<file path="config.mk">
export PLATFORM = ihp-sg13g2
export DESIGN_NAME = controlador_contador_t
export DESIGN_NICKNAME = d
export VERILOG_FILES = /design/src/rtl/controlador_contador_t.sv
export SDC_FILE = /design/constraint.sdc
export NUM_CORES = 1
export LEC_CHECK = 0
export BUFFER_PORTS_ARGS = -buffer_cell sg13g2_buf_2
export CAP_MARGIN = 20
export CORE_ASPECT_RATIO = 1.25
export CORE_MARGIN = 20
export CORE_UTILIZATION = 40
export CTS_BUF_LIST = sg13g2_buf_8
export DETAILED_ROUTE_END_ITERATION = 10
export GPL_TIMING_DRIVEN = 0
export SLEW_MARGIN = 5
export SYNTH_ARGS = -nofsm -noshare
export SYNTH_HDL_FRONTEND = slang
export SYNTH_SLANG_ARGS = --single-unit
</file>
<file path="constraint.sdc">
create_clock -name clk -period 1.5 [get_ports clk]
set_input_delay 0.075 -clock clk [delete_from_list [all_inputs] [get_ports clk]]
set_output_delay 0.075 -clock clk [all_outputs]
set_load 0.005 [all_outputs]
</file>
<file path="src/rtl/controlador_contador_t.sv">
// Sequencer for a WIDTH-bit ripple counter built from negedge-toggling T stages.
// Clears/presets the bank, pulses it up to a target and checks every step.
module controlador_contador_t #(
    parameter int WIDTH         = 4,
    parameter int PULSE_LOW     = 1,
    parameter int PULSE_HIGH    = 1,
    parameter int SETTLE_CYCLES = 4
) (
    input  logic             clk,
    input  logic             reset,
    input  logic             start,
    input  logic             abort,
    input  logic             load,
    input  logic [WIDTH-1:0] load_val,
    input  logic [WIDTH-1:0] target,
    input  logic [WIDTH-1:0] cnt_q,
    output logic             ff_clk,
    output logic             ff_reset,
    output logic [WIDTH-1:0] ff_preset,
    output logic             busy,
    output logic             done,
    output logic             error,
    output logic [WIDTH-1:0] cur_count
);

    localparam int PULSE_MAX = (PULSE_LOW > PULSE_HIGH) ? PULSE_LOW : PULSE_HIGH;
    localparam int MAX_LEN   = (PULSE_MAX > SETTLE_CYCLES) ? PULSE_MAX : SETTLE_CYCLES;
    localparam int TW        = (MAX_LEN > 2) ? $clog2(MAX_LEN) : 1;

    localparam logic [TW-1:0] SETTLE_LEN = TW'(SETTLE_CYCLES - 1);
    localparam logic [TW-1:0] LO_LEN     = TW'(PULSE_LOW - 1);
    localparam logic [TW-1:0] HI_LEN     = TW'(PULSE_HIGH - 1);

    typedef enum logic [3:0] {
        IDLE,
        CLEAR,
        LOAD,
        SETTLE,
        CHECK,
        PULSE_LO,
        PULSE_HI,
        DONE,
        ERROR
    } state_e;

    state_e            state_q, state_d;
    logic [TW-1:0]     timer_q, timer_d;
    logic [WIDTH-1:0]  cur_count_q, cur_count_d;
    logic [WIDTH-1:0]  target_q, target_d;
    logic [WIDTH-1:0]  load_val_q, load_val_d;
    logic              load_q, load_d;
    logic [WIDTH-1:0]  sync1_q, sync2_q;

    logic              ff_clk_q, ff_clk_d;
    logic              ff_reset_q, ff_reset_d;
    logic [WIDTH-1:0]  ff_preset_q, ff_preset_d;
    logic              busy_q, busy_d;
    logic              done_q, done_d;
    logic              error_q, error_d;

    // State register, synchroniser and registered outputs.
    always_ff @(posedge clk) begin
        // NOTE: non-blocking assignments so every register samples pre-edge values.
        if (reset) begin
            state_q     <= IDLE;
            timer_q     <= '0;
            cur_count_q <= '0;
            target_q    <= '0;
            load_val_q  <= '0;
            load_q      <= 1'b0;
            sync1_q     <= '0;
            sync2_q     <= '0;
            ff_clk_q    <= 1'b1;
            ff_reset_q  <= 1'b0;
            ff_preset_q <= '0;
            busy_q      <= 1'b0;
            done_q      <= 1'b0;
            error_q     <= 1'b0;
        end else begin
            state_q     <= state_d;
            timer_q     <= timer_d;
            cur_count_q <= cur_count_d;
            target_q    <= target_d;
            load_val_q  <= load_val_d;
            load_q      <= load_d;
            sync1_q     <= cnt_q;
            sync2_q     <= sync1_q;
            ff_clk_q    <= ff_clk_d;
            ff_reset_q  <= ff_reset_d;
            ff_preset_q <= ff_preset_d;
            busy_q      <= busy_d;
            done_q      <= done_d;
            error_q     <= error_d;
        end
    end

    // Next-state logic; abort pre-empts every busy state.
    always_comb begin
        // NOTE: every _d gets its hold value first so no path is left unassigned (no latches).
        state_d     = state_q;
        timer_d     = timer_q;
        cur_count_d = cur_count_q;
        target_d    = target_q;
        load_val_d  = load_val_q;
        load_d      = load_q;

        if (abort && state_q != IDLE) begin
            state_d = IDLE;
        end else begin
            case (state_q)
                IDLE: begin
                    if (start) begin
                        target_d   = target;
                        load_val_d = load_val;
                        load_d     = load;
                        state_d    = CLEAR;
                    end
                end
                CLEAR: begin
                    cur_count_d = '0;
                    if (load_q) begin
                        state_d = LOAD;
                    end else begin
                        state_d = SETTLE;
                        timer_d = SETTLE_LEN;
                    end
                end
                LOAD: begin
                    cur_count_d = load_val_q;
                    state_d     = SETTLE;
                    timer_d     = SETTLE_LEN;
                end
                SETTLE: begin
                    if (timer_q == '0) state_d = CHECK;
                    else               timer_d = timer_q - 1'b1;
                end
                CHECK: begin
                    if (sync2_q != cur_count_q) begin
                        state_d = ERROR;
                    end else if (cur_count_q == target_q) begin
                        state_d = DONE;
                    end else begin
                        // The falling edge on entry is the toggle, so the shadow advances here.
                        state_d     = PULSE_LO;
                        timer_d     = LO_LEN;
                        cur_count_d = cur_count_q + WIDTH'(1);
                    end
                end
                PULSE_LO: begin
                    if (timer_q == '0) begin
                        state_d = PULSE_HI;
                        timer_d = HI_LEN;
                    end else begin
                        timer_d = timer_q - 1'b1;
                    end
                end
                PULSE_HI: begin
                    if (timer_q == '0) begin
                        state_d = SETTLE;
                        timer_d = SETTLE_LEN;
                    end else begin
                        timer_d = timer_q - 1'b1;
                    end
                end
                DONE:    state_d = IDLE;
                ERROR:   state_d = IDLE;
                default: state_d = IDLE;
            endcase
        end
    end

    // Output logic: decoded from the next state so the registered outputs line up with it.
    always_comb begin
        ff_clk_d    = (state_d != PULSE_LO);
        ff_reset_d  = (state_d == CLEAR);
        ff_preset_d = (state_d == LOAD) ? load_val_d : '0;
        busy_d      = (state_d != IDLE);
        done_d      = (state_d == DONE);
        error_d     = error_q;
        if (state_q == IDLE && start) begin
            error_d = 1'b0;
        end else if (state_q == ERROR && !abort) begin
            error_d = 1'b1;
        end
    end

    assign ff_clk    = ff_clk_q;
    assign ff_reset  = ff_reset_q;
    assign ff_preset = ff_preset_q;
    assign busy      = busy_q;
    assign done      = done_q;
    assign error     = error_q;
    assign cur_count = cur_count_q;

endmodule

</file>
**Yosys cells after proc, flatten, opt, wreduce, memory -nomap -nowiden**

Index checks and enable logic that the tools add are counted.

- Register bits after elaboration: 36
- Input port bits: 17
- Logic and storage cells: 72

- $add $sub $neg: 2
- Equality and inequality tests: 17
- Muxes and demuxes: 22
- Bitwise logic cells: 2
- Reductions and logical operators: 15

Operator list:

| kind | count |
|---|---|
| 2-to-1 mux 4 bit | 11 |
| case mux 4 bit (7 select lines) | 1 |
| equality test 4 x 3 -> 1 bit (second input constant) | 4 |
| 2-to-1 mux 2 bit | 7 |
| equality test 4 x 2 -> 1 bit (second input constant) | 3 |
| case mux 2 bit (6 select lines) | 1 |
| case mux 4 bit (3 select lines) | 1 |
| equality test 4 x 1 -> 1 bit (second input constant) | 2 |
| != test 2 bit (second input constant) | 4 |
| nonzero test 4 bit | 2 |
| AND reduction 6 bit | 1 |
| nonzero test 6 bit | 1 |
| adder 4 x 1 -> 4 bit (second input constant) | 1 |
| equality test 4 bit | 1 |
| equality test 4 bit (second input constant) | 1 |
| logical NOT 4 bit | 1 |
| != test 4 x 3 -> 1 bit (second input constant) | 1 |
| != test 4 bit | 1 |
| AND reduction 4 bit | 1 |
| OR reduction 2 bit | 2 |
| logical AND 1 bit | 3 |
| AND reduction 3 bit | 1 |
| nonzero test 3 bit | 1 |
| logical NOT 2 bit | 1 |
| other kinds (4) | 5 |

**Longest topological paths before layout**

Gate-level depths: netlist (run 1).

- Depth after elaboration: 8
- Gate-level depth with buffers: 8
- Depth with buffers taken out: 6

**Worst setup path after synthesis (run 1)**

OpenSTA, ideal clock, no wires.

- Path kind: register to register
- From: register cur_count_q[0], in the netlist cur_count[0]
- To: register timer_q[1]
- Setup time: 122 ps
- Arrival time: 1001 ps
- Path slack: 377 ps
- Stages on the path, launching flop included: 7
- Path buffers: 0
- Cells stage by stage: dfrbpq_1 xnor2_1 nand4_1 o21ai_1 and3_1 mux2_1 nor2b_1

- Word-level cells in the longest chain between the ends: 3
- Elaborated cells between the ends (all ways): 5
- Classes of those cells: eq/ne (4); reduce/logical (1)

Ends and longest elaborated chain:

| what | RTL line | text |
|---|---|---|
| start, declared | 48 | `logic [WIDTH-1:0] cur_count_q, cur_count_d;` |
| start signal, assigned | 82 | `cur_count_q <= cur_count_d;` |
| equality test 4 bit / != test 4 bit (equally long branches) | 140, 138 |  |
| != test 2 bit (no line) | n/a |  |
| AND reduction 6 bit (no line) (*) | n/a |  |
| end signal, assigned | 81 | `timer_q <= timer_d;` |
| end, declared | 47 | `logic [TW-1:0] timer_q, timer_d;` |

Every way passes the cells marked *; elsewhere a longest branch is shown, timed or not.
A chain may end at the register's enable or synchronous reset.

**Worst setup path after layout (run 1)**

- From: register cur_count_q[1], in the netlist cur_count[1]
- To: register ff_preset_q[2], in the netlist ff_preset[2]

- Word-level cells in the longest chain between the ends: 8
- Elaborated cells between the ends (all ways): 9
- Classes of those cells: eq/ne (3); mux (4); bitwise (1); reduce/logical (1)

Ends and longest elaborated chain:

| what | RTL line | text |
|---|---|---|
| equality test 4 bit | 140 | `end else if (cur_count_q == target_q) begin` |
| 2-to-1 mux 2 bit | 140 |  |
| 2-to-1 mux 4 bit (*) | 138 | `if (sync2_q != cur_count_q) begin` |
| case mux 4 bit (7 select lines) (*) | 110 | `case (state_q)` |
| 2-to-1 mux 4 bit (*) | 107 | `if (abort && state_q != IDLE) begin` |
| equality test 4 x 2 -> 1 bit (*) | 176 | `ff_preset_d = (state_d == LOAD) ? load_val_d : '0;` |
| inverter 1 bit (no line) (*) | n/a |  |
| OR reduction 2 bit (no line) (*) | n/a |  |
| end signal, assigned | 90 | `ff_preset_q <= ff_preset_d;` |
| end, declared | 56 | `logic [WIDTH-1:0] ff_preset_q, ff_preset_d;` |

Marked as above.

==> results.yml, run 1 <==
die:
  core_um2: 8020
  nWellTaps: 0
  die_w_um: 122
  die_area_um2: 17500
  std_cell_rows: 26
  ios: 30
  start_util_pct: 42.1
  fp.dieH_um: 143
drt:
  routed.top_layer: "Metal4"
  wl_metal3_mm: 2.00
  totalWireLength_mm: 5.80
  dr.pass1.iters: 4
  via_count: 1473
  drc_errors: 0
  metal2_length_mm: 3.59
  drt-initial-drc-count: 78
  vias_per_cell: 5.32
  route.antenna.remaining_nets: 0
  routed-wl-metal4_um: 208
  drt-wirelength-per-cell_um: 20.9
min_path:
  hold_depth: 2
  hp-start: "cnt_q[3]"
  holdCritPathClass: "in2reg"
critical_path:
  worstSetupEndpointType: "flop"
  arrival_ps: 1430
  crit_fanout: 7
  path_buf_inv: 0
  cpMaxStageDelayCell: "nor4_1"
  critical_path_class: "reg2reg"
  start_kind: "flop"
  worstSetupPathDepth: 6
  crit_family: "simple AND/OR/NAND/NOR gates"
  critPathLaunch: "cur_count[1]"
  cpPeakStageDelay_ps: 300
  cp_cell_sequence: "xor2_1 -> nor4_1 -> nand3_1 -> o21ai_1 -> and2_2 -> and3_1"
  ff2ff_path_depth: 6
  r2r_slack_ps: 120
  reg2reg_from: "cur_count[1]"
  crit_required_ps: 1550
pwr:
  leakage_nw: 260
  powerDensity_nw_per_um2: 801
  worst_ir_drop_vdd_mv: 11.7
clocking:
  cts_buffers: 9
  cts_root_buffer: "buf_8"
  cts_resized: 0
  hold_buffers: 0
  clkTransAtPathRegs_ps: 30
  cts.sinks: 36
  htree_levels: 3
  cts_tree: "done"
  clockBufferDepth: 2
  post-cts-setup-buffers: 0
  clock_latency_ps: 170
yosys:
  synth_compound_area_share_pct: 9.07
  synth_comb_area_leader: "simple AND/OR/NAND/NOR gates"
  synth.avg_cell_area_um2: 17.4
  yosys-top-cells-count: "dfrbpq_1 (36), a21oi_1 (19), nand2_1 (17), nor2b_1 (17), nor2_1 (13)"
  yosysMostFrequentCell: "dfrbpq_1"
  syn_inst: 194
  synth_warnings: 1
  synth_top_area_cell: "dfrbpq_1"
  synth_top_area_share_pct: 52.2
  synth-main-ff-cell: "dfrbpq_1"
  synth-xor-area-share_pct: 5.58
  syn-cell-area_um2: 3380
  synthMuxAreaShare_pct: 4.29
  synthDistinctLibCells: 32
  synthTopCellsByArea: "dfrbpq_1 (52%), a21oi_1 (5.1%), nor2b_1 (4.6%)"
  ys_ff_latch: 36
  yosys.area_share.simple_pct: 24.3
  seq_area_frac_synth_pct: 52.2
finish:
  final.fill_count: 463
  finalNonFillerCells: 277
  seq_area_um2: 1760
  multi_input_area_um2: 1470
  area_growth_pct: 23.6
  nNetsFinal: 292
  num_antenna_cells: 0
  drive_above_1_share_pct: 17.0
sta:
  finalSetupTns_ps: 0
  fin_skew_ps: 2.19
  slew_headroom_pct: 86.9
  post-route-period-util_pct: 91.7
  post-route-min-period_ps: 1380
  clock.fmax_mhz: 727
  finalMaxSlewViolations: 0
  setup_viol: 0
  tightest_slew_ps: 330
  rsz0062_at_grt: "false"
  hold_viol: 0
  drv_fanout: 0
placement:
  io_buffers: 28
  dp.final_hpwl_mm: 4.54
  gp_routability_congestion: 0.472
  dp_cells: 264
job:
  cap_violations: 0
outcome:
  status: "completed"
global_routing:
  grt_pass1_wl_mm: 9.23
  grt_max_degree: 9
  grt_util_all_layers_pct: 5.03
  antenna_found_initial: 0
  first_global_vias: 1441
  overflow: 0
[worst paths after layout]
kind,to
max,ff_preset[2]
max reg2reg,ff_preset[2]
min,sync1_q[3]
min reg2reg,sync2_q[0]
[per-stage QoR]
stage	worst slack, ps	area, um^2	hold slack (ps)	power [mW]	utilization (%)
after floorplan	377	3630	165	2.38	-
after CTS	70.1	4170	47.7	3.36	52.0
after global placement	168	3890	228	2.62	48.5
final	124	4180	56.6	3.35	52.1
after detailed placement	81.5	3940	230	2.65	49.1
after global routing	7.11	4180	45.2	3.52	52.1
[kinds of logic after synthesis]
group                     Yosys count
xor gates and xnor gates           13
buffers and inverters              15
AOI/OAI and AO/OA                  32
other                               1
and+or+nand+nor                    89
muxes                               8
DFF                                36
[routing by layer]
metal	track usage, %	vias up
Metal1	-	820
Metal2	15.2	609
Metal3	6.00	44
Metal4	0	0
Metal5	0	-
[state kept, by name, indices dropped and copies added (netlist names)]
name	cells
cur_count	4
load_q	1
state_q	4
sync2_q	4
ff_preset	4
done	1
error	1
busy	1
sync1_q	4
ff_reset	1
ff_clk	1
load_val_q	4
target_q	4
timer_q	2
[cell usage in the layout (no fill, tap or decap), types with 9 or more instances in the layout]
cell type / n
dfrbpq_1: 36
tiehi: 36
buf_2: 30
a21oi_1: 18
nand2_1: 17
nor2b_1: 17
nor2_1: 13
buf_1: 11
buf_8: 11
inv_1: 9
[report_power, final]
group | switching, mW | internal [mW]
registers | 0.0954 | 1.53
logic | 0.524 | 0.494
clock network | 0.253 | 0.447
total | 0.873 | 2.47
[final cells by class]
type                            instances  area share [%]
Buffer                                  9            2.61
Clock buffer                            9            5.08
Clock inverter                          4           0.521
Inverter                                6           0.912
Multi-Input combinational cell        142            35.1
Sequential cell                        36            42.2
Tie cell                               36            6.25
Timing Repair Buffer                   35            7.29
Note: power is estimated with default switching activity, not from simulation.
==> run 2: changes to the inputs <==
- ABC_AREA: default -> 1
- BUFFER_PORTS_ARGS: -buffer_cell sg13g2_buf_2 -> -buffer_cell sg13g2_buf_1
==> results.yml, run 2 <==
outcome:
  status: "completed"
placement:
  dp.final_hpwl_mm: 4.14
  io_buffers: 28
  dp_cells: 282
  gp_routability_congestion: 0.481
die:
  nWellTaps: 0
  core_um2: 7930
  start_util_pct: 41.3
  std_cell_rows: 26
  die_w_um: 121
  die_area_um2: 17100
  fp.dieH_um: 141
  ios: 30
critical_path:
  cpMaxStageDelayCell: "nand3_1"
  crit_required_ps: 1550
  arrival_ps: 1410
  path_buf_inv: 1
  critical_path_class: "reg2reg"
  start_kind: "flop"
  cpPeakStageDelay_ps: 230
  crit_fanout: 8
  crit_family: "simple AND/OR/NAND/NOR gates"
  cp_cell_sequence: "nor2_2 -> buf_1 -> a21oi_1 -> nor2_1 -> nand3_1 -> nand2_1 -> nand2_1 -> nor2_1"
  worstSetupEndpointType: "flop"
global_routing:
  first_global_vias: 1461
  overflow: 0
  grt_util_all_layers_pct: 4.62
  antenna_found_initial: 0
  grt_max_degree: 9
  grt_pass1_wl_mm: 8.46
pwr:
  worst_ir_drop_vdd_mv: 7.49
  powerDensity_nw_per_um2: 765
  p_switching_mw: 0.791
  power_switching_share_pct: 25.7
  leakage_nw: 256
  power.total_mw: 3.07
  pwr-share-comb_pct: 23.9
  p_clk_share_pct: 23.0
  power_frac_seq_pct: 53.0
  internal_power_mw: 2.28
yosys:
  synthTopCellsByArea: "dfrbpq_1 (54%), nand2_1 (9.5%), nor2_1 (5.8%)"
  yosys-top-cells-count: "nand2_1 (43), dfrbpq_1 (36), nor2_1 (26)"
  syn_inst: 215
  ys_ff_latch: 36
  syn-cell-area_um2: 3270
  yosysMostFrequentCell: "nand2_1"
  synthDistinctLibCells: 20
  synth-main-ff-cell: "dfrbpq_1"
  synth_top_area_cell: "dfrbpq_1"
  synth.avg_cell_area_um2: 15.2
  synth_warnings: 1
  seq_area_frac_synth_pct: 53.9
  synth_top_area_share_pct: 53.9
sta:
  hold_viol: 0
  post-route-min-period_ps: 1360
  setup_viol: 0
  slew_headroom_pct: 90.0
  tightest_slew_ps: 250
  finalMaxSlewViolations: 0
  post-route-period-util_pct: 90.6
  drv_fanout: 0
  fin_skew_ps: 3.28
  finalSetupTns_ps: 0
  rsz0062_at_grt: "false"
  clock.fmax_mhz: 736
min_path:
  holdCritPathClass: "in2reg"
finish:
  drive_above_1_share_pct: 6.38
  num_antenna_cells: 0
  finalNonFillerCells: 298
  area_growth_pct: 22.8
  final_common_cell: "nand2_1"
  nNetsFinal: 313
  final.fill_count: 497
  multi_input_area_um2: 1350
  final_cell_mix: "nand2_1 (43), buf_1 (37), dfrbpq_1 (36), tiehi (36), nor2_1 (26)"
  seq_area_um2: 1760
drt:
  totalWireLength_mm: 5.27
  drt-initial-drc-count: 56
  drc_errors: 0
  route.antenna.remaining_nets: 0
  dr.pass1.iters: 4
  drt-wirelength-per-cell_um: 17.7
  vias_per_cell: 4.87
  via_count: 1452
job:
  cap_violations: 0
clocking:
  clkTransAtPathRegs_ps: 30
  clockBufferDepth: 2
  cts.sinks: 36
  htree_levels: 3
  cts_root_buffer: "buf_8"
  cts_buffers: 9
  hold_buffers: 0
  clock_latency_ps: 170
  cts_tree: "done"
==> run 2: cell count changes in the layout (fill, tap and decap cells not counted), moves of 8 or more <==
cell     previous run  this run
a21oi_1            18         9
buf_1              11        37
buf_2              30         1
inv_1               9        24
mux2_1              8         0
nand2_1            17        43
nand3_1             3        16
nor2_1             13        26
==> run 2: layer usage <==
layer / up-vias / GRT usage [%] / wire [um]
Metal5: - / 0 / 0
Metal4: 0 / 0 / 95
Metal3: 18 / 6.46 / 2060
Metal1: 850 / - / -
Metal2: 584 / 12.8 / 3110
==> run 2: power by group through the flow <==
stage	Clock (mW)	Sequential (mW)	Combinational (mW)
2_1_floorplan	0	1.62	0.554
3_3_place_gp	0	1.64	0.719
3_5_place_dp	0	1.64	0.732
4_1_cts	0.733	1.63	0.736
5_1_grt	0.765	1.64	0.837
6_report	0.708	1.63	0.736
==> run 2: layout make-up <==
class                      count  share of cell area (%)
multi-input combinational    153                    33.7
clock inverter                 4                   0.542
timing repair buffer          35                    6.37
tie                           36                    6.51
sequential                    36                    43.9
inverter                      22                    3.07
buffer                         3                   0.542
clock buffer                   9                    5.29
==> run 2: worst reg2reg max path, stage by stage (launching register included) <==
cell      delay [ps]
dfrbpq_1         210
nor2_2            70
buf_1            160
a21oi_1          180
nor2_1           220
nand3_1          230
nand2_1           70
nand2_1           60
nor2_1            50
==> run 2: final timing paths <==
check | startpoint | endpoint | slack [ps] | cells after the start
worst max-delay path | state_q[3] | timer_q[1] | 140 | 8
worst max register to register | state_q[3] | timer_q[1] | 140 | 8
worst min register to register | sync1_q[1] | sync2_q[1] | 250 | 1
worst min-delay path | cnt_q[2] | sync1_q[2] | 50 | 2
==> run 2: cell families (layout without fill, tap and decap cells) <==
family / Yosys count / count (layout) / synth area share [%]
flops: 36 / 36 / 53.9
buf+inv: 25 / 73 / 4.44
compound gates: 23 / 23 / 6.60
other cells: 1 / 36 / 0.222
xor+xnor: 11 / 11 / 4.88
simple gates: 119 / 119 / 29.9
==> run 2: what timing repair did <==
| item | in CTS | in global routing |
|---|---|---|
| setup endpoints to repair | 0 | 3 |
| resized for setup | 0 | 0 |
| setup buffers | 0 | 3 |
==> run 2: through the flow <==
stage          cell area, um^2  hold WS, ps  worst slack (ps)  utilization [%]
6_report                  4010         52.2               141             50.6
5_1_grt                   4010         42.7              10.0             50.6
4_1_cts                   3990         38.5               120             50.3
3_5_place_dp              3760          225               136             47.4
3_3_place_gp              3730          222               144             47.0
2_1_floorplan             3520          165               393                -
